## src/rtl/adder_result_fifo.sv

```systemverilog
// First-word-fall-through result FIFO between the handshake adder and its sink.
// Optional statistics outputs (push total, high-water mark) under ADDER_RESULT_FIFO_STATS_EN.
module adder_result_fifo #(
  parameter int WIDTH = 8,
  parameter int DEPTH = 4,
  parameter int CNT_W = $clog2(DEPTH) + 1
) (
  input  logic             clk,
  input  logic             rst,
  input  logic             in_valid,
  output logic             in_ready,
  input  logic [WIDTH-1:0] in_data,
  output logic             out_valid,
  input  logic             out_ready,
  output logic [WIDTH-1:0] out_data,
  output logic [CNT_W-1:0] count,
  output logic             full,
  output logic             empty
`ifdef ADDER_RESULT_FIFO_STATS_EN
  ,
  output logic [15:0]      total_cnt,
  output logic [CNT_W-1:0] max_level
`endif
);

  localparam int AW = $clog2(DEPTH);

  logic [WIDTH-1:0] mem [DEPTH];
  logic [AW-1:0]    wr_ptr;
  logic [AW-1:0]    rd_ptr;
  logic             push;
  logic             pop;
  logic [CNT_W-1:0] count_next;

  assign full      = (count == CNT_W'(DEPTH));
  assign empty     = (count == '0);
  // Ready is independent of out_ready so a full FIFO never accepts a push, even alongside a pop.
  assign in_ready  = !full && !rst;
  assign out_valid = !empty;
  assign out_data  = out_valid ? mem[rd_ptr] : '0;

  assign push = in_valid && in_ready;
  assign pop  = out_valid && out_ready;

  always_comb begin
    count_next = count;
    case ({push, pop})
      2'b10:   count_next = count + CNT_W'(1);
      2'b01:   count_next = count - CNT_W'(1);
      default: count_next = count;
    endcase
  end

  always_ff @(posedge clk or posedge rst) begin
    if (rst) begin
      wr_ptr <= '0;
      rd_ptr <= '0;
      count  <= '0;
    end else begin
      if (push) wr_ptr <= wr_ptr + AW'(1);
      if (pop)  rd_ptr <= rd_ptr + AW'(1);
      count <= count_next;
    end
  end

  // Storage is intentionally left out of reset; only the pointers define validity.
  always_ff @(posedge clk) begin
    if (push) mem[wr_ptr] <= in_data;
  end

`ifdef ADDER_RESULT_FIFO_STATS_EN
  always_ff @(posedge clk or posedge rst) begin
    if (rst) begin
      total_cnt <= '0;
      max_level <= '0;
    end else begin
      if (push && (total_cnt != 16'hFFFF)) total_cnt <= total_cnt + 16'd1;
      if (count_next > max_level) max_level <= count_next;
    end
  end
`endif

`ifndef SYNTHESIS
  always_ff @(posedge clk) begin
    if (!rst && push && full)  $error("adder_result_fifo: push while full");
    if (!rst && pop && empty)  $error("adder_result_fifo: pop while empty");
  end
`endif

endmodule

```

## config.mk

```make
export PLATFORM = asap7
export DESIGN_NAME = adder_result_fifo
export DESIGN_NICKNAME = d
export VERILOG_FILES = /design/src/rtl/adder_result_fifo.sv
export SDC_FILE = /design/constraint.sdc
export NUM_CORES = 1
export LEC_CHECK = 0
export CELL_PAD_IN_SITES_DETAIL_PLACEMENT = 0
export CELL_PAD_IN_SITES_GLOBAL_PLACEMENT = 2
export CORE_MARGIN = 0.5
export CORE_UTILIZATION = 35
export CORNER = WC
export CTS_BUF_LIST = BUFx16f_ASAP7_75t_R
export DETAILED_ROUTE_END_ITERATION = 12
export DONT_BUFFER_PORTS = 1
export GPL_TIMING_DRIVEN = 0
export PLACE_DENSITY = 0.73
export SLEW_MARGIN = 10
export SYNTH_ARGS = -nofsm -noshare
export SYNTH_HDL_FRONTEND = slang
export SYNTH_SLANG_ARGS = --single-unit
```

## constraint.sdc

```tcl
# times in ps, capacitances in fF
create_clock -name clk -period 330 [get_ports clk]
set_input_delay 33 -clock clk [delete_from_list [all_inputs] [get_ports clk]]
set_output_delay 33 -clock clk [all_outputs]
set_load 1 [all_outputs]
```

## asap7_excerpts/config.mk

```make
# Excerpt of asap7/config.mk
# A value set with ?= is a default, which the design's own settings replace.
export DONT_USE_CELLS          = *x1p*_ASAP7* *xp*_ASAP7*
export DONT_USE_CELLS          += SDF* ICG*
export MIN_ROUTING_LAYER       ?= M2
export MIN_CLK_ROUTING_LAYER   ?= M4
export MAX_ROUTING_LAYER       ?= M7
```

## asap7_excerpts/tech.lef

```lef
# Excerpt of asap7/lef/asap7_tech_1x_201209.lef
LAYER M1
  TYPE ROUTING ;
  DIRECTION VERTICAL ;
  PITCH 0.036 ;
  WIDTH 0.018 ;
END M1
LAYER M2
  TYPE ROUTING ;
  DIRECTION HORIZONTAL ;
  WIDTH 0.018 ;
  PITCH 0.045 0.036 ;
END M2
LAYER M3
  TYPE ROUTING ;
  DIRECTION VERTICAL ;
  PITCH 0.036 ;
  WIDTH 0.018 ;
END M3
LAYER M4
  TYPE ROUTING ;
  DIRECTION HORIZONTAL ;
  PITCH 0.048 ;
  WIDTH 0.024 ;
END M4
LAYER M5
  TYPE ROUTING ;
  DIRECTION VERTICAL ;
  PITCH 0.048 ;
  WIDTH 0.024 ;
END M5
LAYER M6
  TYPE ROUTING ;
  DIRECTION HORIZONTAL ;
  PITCH 0.064 ;
  WIDTH 0.032 ;
END M6
LAYER M7
  TYPE ROUTING ;
  DIRECTION VERTICAL ;
  PITCH 0.064 ;
  WIDTH 0.032 ;
  TYPE ROUTING ;
  DIRECTION VERTICAL ;
END M7
# Excerpt of asap7/lef/asap7sc7p5t_28_R_1x_220121a.lef
SITE asap7sc7p5t
  CLASS CORE ;
  SIZE 0.054 BY 0.270 ;
END asap7sc7p5t
```

## asap7_excerpts/setRC.tcl

```tcl
# Excerpt of asap7/setRC.tcl
# kohm/um and fF/um, for estimates until the routed wires are extracted.
set_layer_rc -layer M2 -resistance 4.62311E-02 -capacitance 1.84542E-01
set_layer_rc -layer M3 -resistance 3.63251E-02 -capacitance 1.53955E-01
set_layer_rc -layer M4 -resistance 2.03083E-02 -capacitance 1.89434E-01
set_layer_rc -layer M5 -resistance 1.93005E-02 -capacitance 1.71593E-01
set_layer_rc -layer M6 -resistance 1.18619E-02 -capacitance 1.76146E-01
set_layer_rc -layer M7 -resistance 1.25311E-02 -capacitance 1.47030E-01
set_wire_rc -signal -resistance 3.23151E-02 -capacitance 1.73323E-01
set_wire_rc -clock -resistance 5.13971E-02 -capacitance 1.44549E-01
```

## asap7_excerpts/cells.lib

```liberty
/* An excerpt, not the whole library; the values are those that the flow read. Cells: for some kinds
   of gate, the type with the most total area after synthesis of the first run. It also covers part
   of the worst setup path after layout of the first run. Delay tables are given for some arcs of
   that path. Units and nominal conditions, the same in each file, are given once. Everything else
   is left out. */
/* asap7/lib/NLDM/asap7sc7p5t_AO_RVT_SS_nldm_211120.lib.gz */
library (asap7sc7p5t_AO_RVT_SS_nldm_211120) {
  delay_model : table_lookup;
  capacitive_load_unit (1,ff);
  leakage_power_unit : "1pW";
  time_unit : "1ps";
  voltage_unit : "1V";
  nom_temperature : 100;
  nom_voltage : 0.63;
  operating_conditions (PVT_0P63V_100C) {
    process : 1;
    temperature : 100;
    voltage : 0.63;
  }
  cell (AO21x1_ASAP7_75t_R) {
    area : 0.08748;
    leakage_power () {
      value : 1595.57;
    }
    pin (Y) {
      direction : output;
      function : "(A1 * A2) + (B)";
    }
    pin (A1) {
      direction : input;
      capacitance : 0.514506;
    }
    pin (A2) {
      direction : input;
      capacitance : 0.528252;
    }
    pin (B) {
      direction : input;
      capacitance : 0.529141;
    }
  }
}
/* asap7/lib/NLDM/asap7sc7p5t_INVBUF_RVT_SS_nldm_220122.lib.gz */
library (asap7sc7p5t_INVBUF_RVT_SS_nldm_211120) {
  lu_table_template (delay_template_7x7_x1) {
    variable_1 : input_net_transition;
    variable_2 : total_output_net_capacitance;
  }
  cell (BUFx4f_ASAP7_75t_R) {
    area : 0.11664;
    pin (Y) {
      direction : output;
      function : "A";
      timing () {
        related_pin : "A";
        timing_sense : positive_unate;
        timing_type : combinational;
        cell_rise (delay_template_7x7_x1) {
          index_1 ("5, 10, 20, 40, 80, 160, 320");
          index_2 ("2.88, 5.76, 11.52, 23.04, 46.08, 92.16, 184.32");
          values ( \
            "23.232, 28.4829, 38.1523, 56.8489, 93.9605, 167.982, 315.977", \
            "24.9774, 30.2299, 39.8975, 58.6257, 95.7434, 169.793, 317.769", \
            "28.7591, 34.0013, 43.5841, 62.3185, 99.4635, 173.523, 321.518", \
            "35.4443, 40.6857, 50.2583, 69.0199, 106.166, 180.227, 328.227", \
            "44.9828, 50.3963, 60.1132, 78.9645, 116.058, 190.084, 338.048", \
            "58.4166, 64.1339, 74.0234, 92.7523, 129.96, 203.861, 351.877", \
            "76.5729, 82.9155, 93.1392, 111.833, 148.79, 222.927, 371.324" \
          );
        }
      }
    }
    pin (A) {
      direction : input;
      capacitance : 0.948612;
    }
  }
  cell (INVx1_ASAP7_75t_R) {
    area : 0.04374;
    leakage_power () {
      value : 707.158;
    }
    pin (Y) {
      direction : output;
      function : "!A";
    }
    pin (A) {
      direction : input;
      capacitance : 0.578766;
    }
  }
}
/* asap7/lib/NLDM/asap7sc7p5t_OA_RVT_SS_nldm_211120.lib.gz */
library (asap7sc7p5t_OA_RVT_SS_nldm_211120) {
  cell (OA211x2_ASAP7_75t_R) {
    area : 0.11664;
    leakage_power () {
      value : 2244.72;
    }
    pin (Y) {
      direction : output;
      function : "(A1 * B * C) + (A2 * B * C)";
    }
    pin (A1) {
      direction : input;
      capacitance : 0.452518;
    }
    pin (A2) {
      direction : input;
      capacitance : 0.481403;
    }
    pin (B) {
      direction : input;
      capacitance : 0.364942;
    }
    pin (C) {
      direction : input;
      capacitance : 0.375156;
    }
  }
}
/* asap7/lib/NLDM/asap7sc7p5t_SEQ_RVT_SS_nldm_220123.lib */
library (asap7sc7p5t_SEQ_RVT_SS_nldm_220123) {
  cell (DFFHQNx1_ASAP7_75t_R) {
    area : 0.2916;
    leakage_power () {
      value : 3148.24;
    }
    pin (QN) {
      direction : output;
      function : "IQN";
    }
    pin (CLK) {
      direction : input;
      capacitance : 0.446638;
    }
    pin (D) {
      direction : input;
      capacitance : 0.524726;
    }
    ff (IQN,IQNN) {
      clocked_on : "CLK";
      next_state : "!D";
    }
  }
}
/* asap7/lib/NLDM/asap7sc7p5t_SIMPLE_RVT_SS_nldm_211120.lib.gz */
library (asap7sc7p5t_SIMPLE_RVT_SS_nldm_211120) {
  lu_table_template (delay_template_7x7_x1) {
    variable_1 : input_net_transition;
    variable_2 : total_output_net_capacitance;
  }
  cell (NAND2x1_ASAP7_75t_R) {
    area : 0.08748;
    leakage_power () {
      value : 1019.9;
    }
    pin (Y) {
      direction : output;
      function : "(!A) + (!B)";
    }
    pin (A) {
      direction : input;
      capacitance : 0.924899;
    }
    pin (B) {
      direction : input;
      capacitance : 0.924444;
    }
  }
  cell (NAND2x2_ASAP7_75t_R) {
    area : 0.1458;
    pin (Y) {
      direction : output;
      function : "(!A) + (!B)";
      timing () {
        related_pin : "A";
        timing_sense : negative_unate;
        timing_type : combinational;
        cell_rise (delay_template_7x7_x1) {
          index_1 ("5, 10, 20, 40, 80, 160, 320");
          index_2 ("1.44, 2.88, 5.76, 11.52, 23.04, 46.08, 92.16");
          values ( \
            "14.9788, 19.7408, 29.1277, 47.7103, 84.7072, 158.603, 306.278", \
            "16.5753, 21.4107, 30.8339, 49.3791, 86.3602, 160.253, 307.951", \
            "20.1572, 24.9434, 34.3372, 53.0471, 89.985, 163.855, 311.448", \
            "26.9107, 32.4294, 42.0363, 60.6491, 97.5008, 171.612, 319.225", \
            "36.1558, 43.7543, 56.1302, 75.4847, 112.696, 186.399, 333.479", \
            "49.1824, 59.5327, 76.3554, 102.763, 143.117, 216.346, 364.073", \
            "67.3829, 81.1114, 104.489, 140.432, 195.75, 278.498, 424.51" \
          );
        }
      }
    }
    pin (A) {
      direction : input;
      capacitance : 1.79122;
    }
    pin (B) {
      direction : input;
      capacitance : 1.91095;
    }
  }
}
```

Word level (Yosys, flattened, before mapping)
Memory sizes are Yosys's and may differ from the RTL's.
Index checks and enable logic that the tools add are counted.

operators by class
  $add $sub $neg = 4
  $mul = 0
  div/mod/pow operators = 0
  magnitude comparators = 0
  equality and inequality tests = 3
  shifts and indexed selects = 0
  multiplexer cells = 4
  bitwise operators = 0
  reductions and logical operators = 8

operator list
  kind                 number
  $mux 8               1
  $pmux 3 s2           1
  $add 2x1->2 const B  2
  $add 3x1->3 const B  1
  $eq 3x3->1 const B   1
  $logic_and 1x1->1    3
  $logic_not 1->1      3
  $logic_not 3->1      1
  $sub 3x1->3 const B  1
  $eq 2x1->1 const B   1
  $eq 2x2->1 const B   1
  $mux 1               2
  $reduce_bool 2->1    1

word-level totals
  register bits = 7
  latch bits = 0
  RAM bits = 32
  memory bits (read-only) = 0
  bits of input ports = 12
  output and inout bits = 15
  word-level logic and storage cells = 23
  memories kept = 1

memory list
  memory  words  width  rd ports  clocked after memory_dff  write ports  RTL line  RTL
  mem     4      8      1         0                         1            28        logic [WIDTH-1:0] mem [DEPTH];

Longest topological paths before layout
Gate-level depths: netlist of the first run.

  word-level depth = 6
  depth in mapped cells = 7
  gate-level depth less buffers = 4

Worst setup path before layout of the first run
No wires, ideal clock.

  kind = register -> register
  from = reg count[1]
  to = mem mem[0][0]
  setup time = 28.4 ps
  arrival time = 330.5 ps
  data required time = 301.6 ps
  slack = -28.9 ps
  cell stages (with the launch flop) = 7
  path buffers = 2
  period minus slack after synthesis = 358.9 ps
  cells stage by stage = DFFASRHQNx1 -> NAND2x2 -> OA211x2 -> BUFx12f -> BUFx12f -> AND4x1 -> AO21x2

on the way
  word-level cells in the longest chain between the ends = 6

ends and longest elaborated chain
  item                          RTL line  RTL
  from (decl)                   16        output logic [CNT_W-1:0] count,
  from (signal assigned)        62        count <= count_next;
  $eq 3x3->1                    35        assign full = (count == CNT_W'(DEPTH));
  $logic_not 1->1               38        assign in_ready = !full && !rst;
  $logic_and 1x1->1             38
  $logic_and 1x1->1             42        assign push = in_valid && in_ready;
  $mux 1                        68        if (push) mem[wr_ptr] <= in_data;
  $mux 1 (implied by the code)  68
  to (decl)                     28

No other way between the ends.

Final worst setup path of the first run
  from = reg count[0]
  to = mem mem[0][2]

Same word-level chain as after synthesis.

Use of the excerpt's cells after synthesis of the first run
cells by type
  library cell                   number  area of all instances (µm²)
  DFFHQNx1                       32      9.331
  OA211x2                        20      2.333
  AO21x1                         23      2.012
  NAND2x1                        22      1.925
  INVx1                          40      1.750
  NAND2x2                        1       0.146
  types not in the excerpt (21)  101     12.612
  all cells                      239     30.108

Slew, load and delay along the final worst setup path of the first run
Loads are pin plus wire capacitance. Wire resistance can move a delay away from a plain table lookup.

start of the path
  kind = register -> register
  clock arrival at the launching flip-flop = 55.5 ps

arcs
  library cell  timing arc  transitions  input wire delay (ps)  input transition (ps)  load (fF)  cell delay (ps)
  DFFASRHQNx1   CLK->QN     rise->fall   0.0                    15.6                   1.17       90.0
  BUFx6f        A->Y        fall->fall   0.1                    40.6                   3.23       36.1
  NAND2x2       A->Y        fall->rise   0.5                    13.7                   3.11       23.4
  OA211x2       A2->Y       rise->rise   0.2                    40.2                   2.28       51.5
  BUFx12f       A->Y        rise->rise   0.2                    28.4                   10.84      32.1
  BUFx4f        A->Y        rise->rise   0.6                    21.4                   3.59       30.4
  AND4x1        D->Y        rise->rise   0.3                    19.1                   0.59       45.1
  AO21x2        B->Y        rise->rise   0.0                    22.3                   0.58       25.3

at the end point
  arrival time = 391.4 ps
  data required time = 366.7 ps
  slack = -24.7 ps

==> results of run 1 <==
## what timing repair did
item / in CTS / in global routing
setup endpoints to repair: 45 / 46
pin swaps: 8 / 25
setup buffers: 13 / 4
endpoints found under the hold margin: 7 / 0
gates resized for setup: 19 / 10
hold buffers: 2 / 0
gates cloned: 1 / 1
## flip-flops by register name, indices dropped and copies added, names as in the netlist
| name | cells |
|---|---|
| mem | 32 |
| count | 3 |
| rd_ptr | 2 |
| wr_ptr | 2 |
## cells in the mapped netlist (all sizes together)
| master | number | share of area |
|---|---|---|
| OA211 | 20 | 0.077 |
| INV | 42 | 0.062 |
| OR3 | 1 | 0.0029 |
| OR4 | 1 | 0.0034 |
| NOR2 | 4 | 0.012 |
| BUF | 18 | 0.070 |
| AOI21 | 1 | 0.0039 |
| AO21 | 37 | 0.11 |
| OR2 | 1 | 0.0029 |
| AND4 | 17 | 0.058 |
| TIEHI | 1 | 0.0015 |
| DFFASRHQN | 7 | 0.088 |
| DFFHQN | 32 | 0.31 |
| NAND3 | 2 | 0.019 |
| XNOR2 | 3 | 0.016 |
| AND2 | 1 | 0.0029 |
| AND3 | 18 | 0.052 |
| OA21 | 8 | 0.027 |
| NAND2 | 23 | 0.069 |
| OAI21 | 1 | 0.0039 |
| OR5 | 1 | 0.0039 |
## final cells by class
| type | count | area [µm²] |
|---|---|---|
| well taps | 68 | 1.983 |
| inverters | 42 | 1.925 |
| tie cells | 7 | 0.3062 |
| clock inverters | 2 | 0.1458 |
| plain buffers | 17 | 2.449 |
| multi-input cells | 139 | 14.33 |
| flip-flops and latches | 39 | 11.98 |
| clock buffers | 6 | 1.925 |
| fillers | 443 | 47.60 |
| repair buffers | 21 | 2.114 |
## critical path, delay by kind of cell, from the launching register on
family                 cells  cell delay (ps)
and+or+nand+nor            2               68
DFF                        1               90
AOI/OAI and AO/OA          2               77
buffers and inverters      3               99
## worst max-delay path by stage
stage | startpoint | to | slack, ps | cells after the start
3_3_place_gp | count[1]$_DFFE_PP0P_ | mem[1][3]$_DFFE_PP_ | -61 | 5
5_1_grt | count[0]$_DFFE_PP0P_ | mem[0][2]$_DFFE_PP_ | -34 | 7
3_5_place_dp | count[1]$_DFFE_PP0P_ | mem[1][5]$_DFFE_PP_ | -56 | 5
6_report | count[0]$_DFFE_PP0P_ | mem[0][2]$_DFFE_PP_ | -25 | 7
2_1_floorplan | count[1]$_DFFE_PP0P_ | mem[0][0]$_DFFE_PP_ | -29 | 6
4_1_cts | count[0]$_DFFE_PP0P_ | mem[0][5]$_DFFE_PP_ | -24 | 7
## power by group through the flow
| stage | clock (µW) | sequential (µW) | combinational (µW) |
|---|---|---|---|
| final | 148 | 234 | 332 |
| after global routing | 152 | 238 | 351 |
| after CTS | 148 | 234 | 328 |
| after detailed placement | 0 | 240 | 287 |
| after global placement | 0 | 240 | 286 |
| after floorplan | 0 | 236 | 252 |
## through the flow
step	total power [µW]	util
after floorplan	488.4	-
after CTS	710.7	0.4283
final	714.5	0.4384
after global routing	740.8	0.4384
after global placement	526.8	0.3824
after detailed placement	527.1	0.3824
## kinds of logic after synthesis
logic type / Yosys count / synth area share
simple gates: 69 / 0.2257
flops: 39 / 0.3981
buf+inv: 60 / 0.1322
xor+xnor: 3 / 0.01598
other cells: 1 / 0.001453
compound gates: 67 / 0.2266
## placed cells by master, fill, tap and decap left out
cell type and count:
AND3x1 17, AOI21x1 1, AND4x1 17, BUFx2 15, NAND2x1 20, OR5x1 1
INVx2 4, AO21x2 14, OAI21x1 1, INVx3 3, OA21x2 8, BUFx12f 4
AO21x1 23, BUFx6f 12, BUFx4f 2, AND3x4 1, XNOR2x2 3, OR3x1 1
NAND3x2 2, OR2x2 1, OA211x2 20, TIEHIx1 7, NOR2x1 4, DFFHQNx1 32
BUFx16f 6, NAND2x2 3, DFFASRHQNx1 7, OR4x1 1, AND2x2 1, INVx1 37
BUFx3 5
## per-layer routing
layer,up-vias,share of wire
M6,0,0
M5,0,0.014
M3,89,0.51
M4,12,0.065
M7,-,0
M2,1171,0.41
M1,860,-
==> results_dict.tcl, run 1 <==
set metrics [dict create \
    clkPwrFrac 0.207 \
    chipWidth_um 10.27 \
    dp_hpwl_um 441.3 \
    synth_seq_cells 39 \
    cts_htree_levels 2 \
    initial_core_util 0.3552 \
    place.detailed.instances 313 \
    final_routed_drc_violation_total 0 \
    drive_above_1_share 0.3810 \
    critPathSlowestCell "DFFASRHQNx1" \
    critical_path.max_stage_delay_ps 90 \
    route.vias.total 2132 \
    postSynthAreaPerCell_um2 0.1260 \
    numCtsBuffers 5 \
    clkSlewWorstSetupHoldPaths_ps 17 \
    outcome "finished, violations left" \
    sequential_power_share 0.328 \
    synthesis.area_um2 30.11 \
    drt_first_pass_iters 3 \
    global_route.usage.m2 0.1744 \
    hold_path_startpoint "in_data[3]" \
    cp-end-kind "flip-flop" \
    fp.dieArea_um2 105.6 \
    unrepaired_setup_endpoints_after_global_routing "yes" \
    timing.final.crit_share 1.075 \
    nNetsFinal 284 \
    vias_in_the_first_global_route 1956 \
    worst_r2r_startpoint "count[0]$_DFFE_PP0P_" \
    critical_path_peak_fanout 7 \
    max_rail_drop_vdd_mv 3.795 \
    placement_row_count 34 \
    clock_sinks 39 \
    grt_most_used_layer "M2" \
    worst-endpoint-arrival_ps 391 \
    timing_worst_setup_path_type "reg -> reg" \
    regToRegSetupSlack_ps -25 \
    routed-wl-m4_um 43 \
    min_delay_worst_endpoint "mem[3][3]$_DFFE_PP_" \
    p_leak_uw 0.4528 \
    fmax_mhz 2820 \
    fin_ws_ps -24.66 \
    place.port_buffers 0 \
    coreArea_um2 84.77 \
    area.growth.synth_to_final_pct 23.44 \
    dr_wl_m3_um 342 \
    io_pins 27 \
    min_period_ps 354.7 \
    cts_root_buf "BUFx16f" \
    switching_share 0.3261 \
    floorplan.die.height_um 10.27 \
    total_wirelength_um 666 \
    clock_tree_from_tritoncts "done" \
    final.setup_skew_ps 2.941 \
    grt_first_pass_wirelength_um 1031 \
    timing.setup.tns_ps -737.8 \
    hold_viol_final 0 \
    placed_cell_area_um2 32.41 \
    failed_checks "setup timing" \
    reg2reg_to "mem[0][2]$_DFFE_PP_" \
    gr-usage-m4 0.02476 \
    drt_via_density 6.252 \
    instances_no_fill 341 \
    path_cells "BUFx6f > NAND2x2 > OA211x2 > BUFx12f > BUFx4f > AND4x1 > AO21x2" \
    worstRegToRegCells 7 \
    finalSetupViolations 42 \
    finish.instance_area_um2 37.16 \
    yosysSeqAreaShare 0.3981 \
    cellPowerDensity_nw_per_um2 19230 \
    ctsLongestPathBuffers 2 \
    dr_iter_0_viols 42 \
    drv_slew 0 \
    timing.slew.headroom 0.7194 \
    worst_skew_pair.late_latency_ps 56 \
    globalRoute.totalOverflow 0 \
    max_cap_violations 0 \
    min_delay_path_depth 2 \
    fin_worst_hold_slack_ps 2.509 \
    switchingPower_uw 233.0 \
    netlist-cell-type-count 27 \
    synth_warn 1 \
    synth_cells 239 \
    m3_usage 0.1671 \
    ant_nets 0 \
    worst_slew_pin_slew_ps 89.80 \
    pre_cts_ws_ps -56.36 \
    worst_setup_path_start_kind "flip-flop" \
    hold_class "in -> reg" \
    power.internal_uw 481.1 \
    critPathRequiredTime_ps 367 \
    p_comb_frac 0.465 \
    wl_m2_um 271 \
    track_usage 0.07912 \
    wl_per_cell_um 1.953 \
    grt_start_max_net_pins 14 \
    antennaDiodeCount 0 \
    place_congestion 0.5392 \
]
Power figures use the tool's default switching activity.
==> run 2: changes to the inputs <==
--- a/config.mk
+++ b/config.mk
@@ -5,6 +5,7 @@
 export SDC_FILE = /design/constraint.sdc
 export NUM_CORES = 1
 export LEC_CHECK = 0
+export ABC_AREA = 1
 export CELL_PAD_IN_SITES_DETAIL_PLACEMENT = 0
 export CELL_PAD_IN_SITES_GLOBAL_PLACEMENT = 2
 export CORE_MARGIN = 0.5
@@ -14,7 +15,7 @@
 export DETAILED_ROUTE_END_ITERATION = 12
 export DONT_BUFFER_PORTS = 1
 export GPL_TIMING_DRIVEN = 0
-export PLACE_DENSITY = 0.73
+export PLACE_DENSITY = 0.68
 export SLEW_MARGIN = 10
 export SYNTH_ARGS = -nofsm -noshare
 export SYNTH_HDL_FRONTEND = slang
==> constraint.sdc (replaced) <==
# times in ps, capacitances in fF
create_clock -name clk -period 380 [get_ports clk]
set_input_delay 38 -clock clk [delete_from_list [all_inputs] [get_ports clk]]
set_output_delay 38 -clock clk [all_outputs]
set_load 1 [all_outputs]
==> run 2 against run 1 <==
  * The flow now finishes without violations
  * First-iteration DRC count is 50% lower
  * Synthesized cell count fell by 17%
  * Combinational power is 23% lower
  * Register-to-register slack gained 36 ps
  * Sequential power shrank 3%
  * Global-route usage decreased by 0.48 points
  * Non-clock buffer count increased by 1
  * Design area is 4.2% lower
  * Worst hold slack better by 22 ps
  * Largest cell class unchanged
  * Largest power group unchanged
  * Highest routed layer unchanged
==> results_dict.tcl, run 2 <==
set metrics [dict create \
    dp_hpwl_um 408.5 \
    cts_root_buf "BUFx16f" \
    final_routed_drc_violation_total 0 \
    ff_latch_area_um2 11.98 \
    n_fill_cell 405 \
    global_route.usage.m2 0.1813 \
    timing_worst_setup_path_type "reg -> reg" \
    coreArea_um2 79.87 \
    cp_num_buf_inv 2 \
    critPathSlowestCell "DFFASRHQNx1" \
    commonest_cells_in_the_synthesized_netlist "36 x OAI21x1, 33 x AO21x1, 32 x DFFHQNx1, 31 x NAND2x1, 10 x AOI21x1" \
    netlist-cell-type-count 22 \
    drive_above_1_share 0.2727 \
    final_cell_mix "36 x OAI21x1, 33 x AO21x1, 32 x DFFHQNx1" \
    track_usage 0.07434 \
    final.setup_skew_ps 3.104 \
    finalPower_uw 590.1 \
    grt_start_max_net_pins 12 \
    gr-usage-m4 0.01759 \
    dr_iter_0_viols 21 \
    p_leak_uw 0.4354 \
    cts_htree_levels 2 \
    clock_tree_from_tritoncts "done" \
    yosys.area.top_type "DFFHQNx1" \
    timing.slew.headroom 0.5807 \
    critPathRequiredTime_ps 412 \
    sequential_power_share 0.384 \
    path_cells "NAND2x2 > OAI21x1 > NOR2x2 > AND3x1 > BUFx6f > BUFx12f > NAND2x1 > OAI21x1" \
    drv_slew 0 \
    reg.largest.list "mem: 32 flops, count: 3 flops" \
    antennaDiodeCount 0 \
    worst-path-stages 8 \
    postSynth.asyncResetShare 0.1795 \
    cp-end-kind "flip-flop" \
    place_congestion 0.5220 \
    worst-endpoint-arrival_ps 400 \
    globalRoute.totalOverflow 0 \
    finalSetupViolations 0 \
    drt_via_density 6.101 \
    grt_most_used_layer "M2" \
    worst_setup_path_start_kind "flip-flop" \
    fmax_mhz 2715 \
    synth_largest_type_area_fraction 0.3277 \
    registers.top_by_ff_count "mem" \
    largest_register_ff_count 32 \
    drt_first_pass_iters 2 \
    clkPwrFrac 0.183 \
    synth_warn 1 \
    numCtsBuffers 5 \
    synth_cells 198 \
    wl_per_cell_um 1.808 \
    min_period_ps 368.3 \
    max_cap_violations 0 \
    placed_cell_area_um2 31.01 \
    m3_usage 0.1459 \
    critical_path.max_stage_delay_ps 104 \
    p_comb_frac 0.433 \
    synthFlopType "DFFHQNx1" \
    place.port_buffers 0 \
    path_delay_family "simple AND/OR/NAND/NOR gates" \
    timing.final.crit_share 0.9691 \
    outcome "finished, final reports clean" \
    multiInputGateArea_um2 14.78 \
    fp.dieArea_um2 100.4 \
    worst_skew_pair.late_latency_ps 55 \
    clock_sinks 39 \
    route.vias.total 1879 \
    switching_share 0.3453 \
    leading_cell_type_in_the_layout_fill_and_taps_excluded "OAI21x1" \
    chipWidth_um 10.02 \
    postSynthAreaPerCell_um2 0.1438 \
    total_wirelength_um 557 \
    clkSlewWorstSetupHoldPaths_ps 15 \
    worst_slew_pin_slew_ps 134.2 \
    initial_core_util 0.3565 \
    synth_seq_cells 39 \
    nNetsFinal 253 \
    vias_in_the_first_global_route 1871 \
    placement_row_count 33 \
    finish.instance_area_um2 35.60 \
    floorplan.die.height_um 10.02 \
    ant_nets 0 \
    hold_class "in -> async" \
    synth.most_common_cell "OAI21x1" \
    crit_top_cell "OAI21x1" \
    area.growth.synth_to_final_pct 25.04 \
    switchingPower_uw 203.7 \
    max_rail_drop_vdd_mv 3.622 \
    io_pins 27 \
    hold_viol_final 0 \
    ranking_of_synthesized_cells_by_area "DFFHQNx1 33%, OAI21x1 15%, AO21x1 10%" \
    cellPowerDensity_nw_per_um2 16570 \
    critical_path_peak_fanout 10 \
    worstRegToRegCells 8 \
    synthesis.area_um2 28.48 \
    grt_first_pass_wirelength_um 922 \
    power.internal_uw 385.9 \
    yosysSeqAreaShare 0.4209 \
    ctsLongestPathBuffers 2 \
]
[run 2: cell types whose count changed after synthesis, moves of 6 or more]
cell     before  now
AO21x1       23   33
OA211x2      20    0
AOI21x1       1   10
XOR2x2        0    6
AND4x1       17    0
AND3x1       18    2
INVx1        40    9
OAI21x1       1   36
BUFx2        11    3
AO21x2       14    0
NAND2x1      22   31
OA21x2        8    0
[run 2: final cells by class]
type | instances | area share
tie cells | 7 | 0.008599
well taps | 66 | 0.05405
clock buffers | 5 | 0.04504
repair buffers | 30 | 0.07535
flip-flops and latches | 39 | 0.3366
multi-input cells | 138 | 0.4152
plain buffers | 9 | 0.04627
inverters | 11 | 0.01474
clock inverters | 3 | 0.004095
[run 2: worst paths after layout]
| path | start | to | slack (ps) |
|---|---|---|---|
| max reg2reg | count[1]$_DFFE_PP0P_ | mem[2][7]$_DFFE_PP_ | 12 |
| max | count[1]$_DFFE_PP0P_ | mem[2][7]$_DFFE_PP_ | 12 |
| min in group clk | in_valid | count[2]$_DFFE_PP0P_ | 25 |
| min | rst | count[0]$_DFFE_PP0P_ | 24 |
| max in group asynchronous | rst | count[2]$_DFFE_PP0P_ | 334 |
| min reg2reg | mem[1][6]$_DFFE_PP_ | mem[1][6]$_DFFE_PP_ | 75 |
[run 2: worst reg2reg max path, delay by kind of cell, from the launching register on]
family,cells,stage delay (ps)
flops,1,104
buf+inv,2,71
simple gates,4,132
compound gates,2,38
[run 2: through the flow]
stage	TNS, ps	utilization	cells	hold WS, ps	worst slack, ps
after floorplan	-344.7	-	204	22.47	-22.38
after detailed placement	-1260	0.3883	270	27.11	-58.94
after CTS	0	0.4427	306	24.54	4.311
after global placement	-1032	0.3883	270	26.87	-50.34
after global routing	-0.1392	0.4458	308	26.24	-0.1392
final	0	0.4458	308	24.42	11.74
[run 2: power by group through the flow]
| stage | clock, µW | sequential, µW | combinational (µW) |
|---|---|---|---|
| final | 108 | 226 | 255 |
| after global routing | 113 | 231 | 270 |
| after CTS | 109 | 227 | 252 |
| after detailed placement | 0 | 233 | 224 |
| after global placement | 0 | 231 | 220 |
| after floorplan | 0 | 227 | 198 |
[run 2: cell families (layout without fill, tap and decap cells)]
family                    Yosys count  after routing  share of synthesized area
AOI/OAI and AO/OA                  80             80                     0.2949
buffers and inverters              20             58                    0.06042
xor gates and xnor gates            6              6                    0.03379
other                               1              7                   0.001536
and+or+nand+nor                    52             52                     0.1884
DFF                                39             39                     0.4209
[run 2: per-layer routing]
metal | wire [µm] | share of wire
M7 | 0 | 0
M6 | 0 | 0
M5 | 18 | 0.032
M4 | 32 | 0.057
M3 | 272 | 0.49
M2 | 234 | 0.42
[run 2: timing repair]
action	in CTS	in global routing
resized for setup	5	1
setup buffers	18	2
endpoints found under the setup margin	43	5
pin swaps	3	1
hold buffers	10	0
endpoints found under the hold margin	39	0
==> run 3: changes to the inputs <==
--- a/config.mk
+++ b/config.mk
@@ -12,6 +12,7 @@
 export CORE_UTILIZATION = 35
 export CORNER = WC
 export CTS_BUF_LIST = BUFx16f_ASAP7_75t_R
+export CTS_CLUSTER_DIAMETER = 50
 export DETAILED_ROUTE_END_ITERATION = 12
 export DONT_BUFFER_PORTS = 1
 export GPL_TIMING_DRIVEN = 0
==> constraint.sdc (replaced) <==
# times in ps, capacitances in fF
create_clock -name clk -period 380 [get_ports clk]
set_input_delay 19 -clock clk [delete_from_list [all_inputs] [get_ports clk]]
set_output_delay 19 -clock clk [all_outputs]
set_load 1 [all_outputs]
==> run 3 against run 2 <==
  * Global-route usage fell by 0.066 points
  * Worst hold slack got worse by 19 ps
  * Clock skew fell by 0.46 ps
  * Setup slack worse by 3.9 ps
  * Core utilization up 0.31 points
  * Non-clock buffer count rose by 6
  * Design area up 0.70%
  * Die area did not move
  * Sequential share of layout area shrank 0.23 points
  * Clock power barely moved
==> results_dict.tcl, run 3 (synthesis gave the netlist of run 2 again) <==
set metrics [dict create \
    critical_path_peak_fanout 5 \
    ctsLongestPathBuffers 2 \
    cts_root_buf "BUFx16f" \
    ff_latch_area_um2 11.98 \
    globalRoute.totalOverflow 0 \
    place_congestion 0.5220 \
    final_cell_mix "36 x OAI21x1, 33 x AO21x1, 32 x DFFHQNx1" \
    nNetsFinal 259 \
    n_fill_cell 407 \
    hold_class "in -> reg" \
    reg2reg_to "count[2]$_DFFE_PP0P_" \
    track_usage 0.07368 \
    vias_in_the_first_global_route 1839 \
    grt_start_max_net_pins 12 \
    timing.final.crit_share 0.9794 \
    dp_hpwl_um 408.5 \
    finalSetupViolations 0 \
    crit_end "count[2]$_DFFE_PP0P_" \
    critical_path.max_stage_delay_ps 97 \
    numCtsBuffers 5 \
    critPathLaunch "count[0]$_DFFE_PP0P_" \
    ant_nets 0 \
    drt_first_pass_iters 2 \
    regToRegSetupSlack_ps 8 \
    p_comb_frac 0.430 \
    cp_num_buf_inv 2 \
    initial_core_util 0.3565 \
    largest_register_ff_count 32 \
    timing.slew.headroom 0.6920 \
    fp.dieArea_um2 100.4 \
    place.port_buffers 0 \
    hold_viol_final 0 \
    worst_setup_path_start_kind "flip-flop" \
    chipWidth_um 10.02 \
    worst_slew_pin_slew_ps 98.56 \
    drive_above_1_share 0.2903 \
    cellPowerDensity_nw_per_um2 16430 \
    area.growth.synth_to_final_pct 25.91 \
    route.vias.total 1906 \
    grt_first_pass_wirelength_um 909 \
    sequential_power_share 0.386 \
    drt_via_density 6.070 \
    worst_skew_pair.late_latency_ps 55 \
    p_leak_uw 0.4399 \
    placement_row_count 33 \
    switchingPower_uw 204.8 \
    antennaDiodeCount 0 \
    worst-path-stages 8 \
    final_routed_drc_violation_total 0 \
    registers.top_by_ff_count "mem" \
    worstRegToRegCells 8 \
    cp-end-kind "flip-flop" \
    min_period_ps 372.2 \
    path_cells "NAND2x2 > OAI21x1 > NOR2x2 > BUFx3 > BUFx3 > NOR3x1 > OAI21x1 > NAND2x1" \
    max_cap_violations 0 \
    multiInputGateArea_um2 14.78 \
    coreArea_um2 79.87 \
    total_wirelength_um 567 \
    power.internal_uw 383.9 \
    max_rail_drop_vdd_mv 3.598 \
    fmax_mhz 2687 \
    leading_cell_type_in_the_layout_fill_and_taps_excluded "OAI21x1" \
    drv_slew 0 \
    clock_sinks 39 \
    cts_htree_levels 2 \
    wl_per_cell_um 1.806 \
    worst-endpoint-arrival_ps 393 \
    final.setup_skew_ps 2.645 \
    io_pins 27 \
    critPathRequiredTime_ps 401 \
    dr_iter_0_viols 23 \
    path_delay_family "simple AND/OR/NAND/NOR gates" \
    timing.setup.tns_ps 0 \
    finalPower_uw 589.1 \
    clkSlewWorstSetupHoldPaths_ps 14 \
    timing_worst_setup_path_type "reg -> reg" \
    clkPwrFrac 0.184 \
    floorplan.die.height_um 10.02 \
    critPathSlowestCell "DFFASRHQNx1" \
    outcome "finished, final reports clean" \
    reg.largest.list "mem: 32 flops, count: 3 flops" \
    clock_tree_from_tritoncts "done" \
    worst_r2r_startpoint "count[0]$_DFFE_PP0P_" \
    switching_share 0.3476 \
]
-- run 3: worst reg2reg max path: stages (launching register included) --
cell	delay [ps]
DFFASRHQNx1	97
NAND2x2	29
OAI21x1	34
NOR2x2	37
BUFx3	39
BUFx3	36
NOR3x1	23
OAI21x1	18
NAND2x1	25
-- run 3: metrics by stage --
| stage | area [µm²] | cells | setup slack [ps] | utilization | hold slack, ps |
|---|---|---|---|---|---|
| after floorplan | 29.09 | 204 | -22.38 | - | 3.471 |
| after global placement | 31.01 | 270 | -50.34 | 0.3883 | 7.870 |
| after detailed placement | 31.01 | 270 | -58.94 | 0.3883 | 8.108 |
| after CTS | 34.61 | 300 | -0.7084 | 0.4334 | -32.59 |
| after global routing | 35.85 | 314 | -3.244 | 0.4489 | 10.63 |
| final | 35.85 | 314 | 7.818 | 0.4489 | 5.214 |
-- run 3: what timing repair did --
action                                  4_1_cts  5_1_grt
gates resized for setup                       1        2
hold buffers                                  9        1
pin swaps                                     3        2
endpoints found under the setup margin       42       17
setup buffers                                13       13
hold endpoints to repair                     39        4
-- run 3: power by group through the flow --
stage	Sequential, µW	Combinational [µW]	Clock, µW
floorplan	227	198	0
global placement	231	220	0
detailed placement	233	224	0
CTS	228	243	109
global route	231	267	113
finish	227	253	108
-- run 3: how the worst min path moves through the flow --
| stage | start | to | slack, ps | depth (start not counted) |
|---|---|---|---|---|
| CTS | in_data[6] | mem[1][6]$_DFFE_PP_ | -33 | 2 |
| global route | rst | wr_ptr[0]$_DFFE_PP0P_ | 11 | 3 |
| floorplan | rst | count[0]$_DFFE_PP0P_ | 3 | 1 |
| detailed placement | rst | count[2]$_DFFE_PP0P_ | 8 | 1 |
| finish | in_valid | count[2]$_DFFE_PP0P_ | 5 | 4 |
| global placement | rst | count[2]$_DFFE_PP0P_ | 8 | 1 |
-- run 3: final cells by class --
| class | instances | share of cell area |
|---|---|---|
| multi-input cells | 138 | 0.4124 |
| flip-flops and latches | 39 | 0.3343 |
| repair buffers | 36 | 0.08418 |
| well taps | 66 | 0.05368 |
| clock buffers | 5 | 0.04473 |
| plain buffers | 9 | 0.04351 |
| inverters | 11 | 0.01464 |
| tie cells | 7 | 0.008540 |
| clock inverters | 3 | 0.004067 |
-- run 3: metal layers --
metal	GRT usage	routed length [µm]	up-vias	share of wire
M1	-	-	750	-
M6	0	0	0	0
M3	0.1456	282	73	0.50
M7	0	0	-	0
M2	0.1786	239	1057	0.42
M4	0.01637	27	26	0.048
M5	0.01826	17	0	0.030
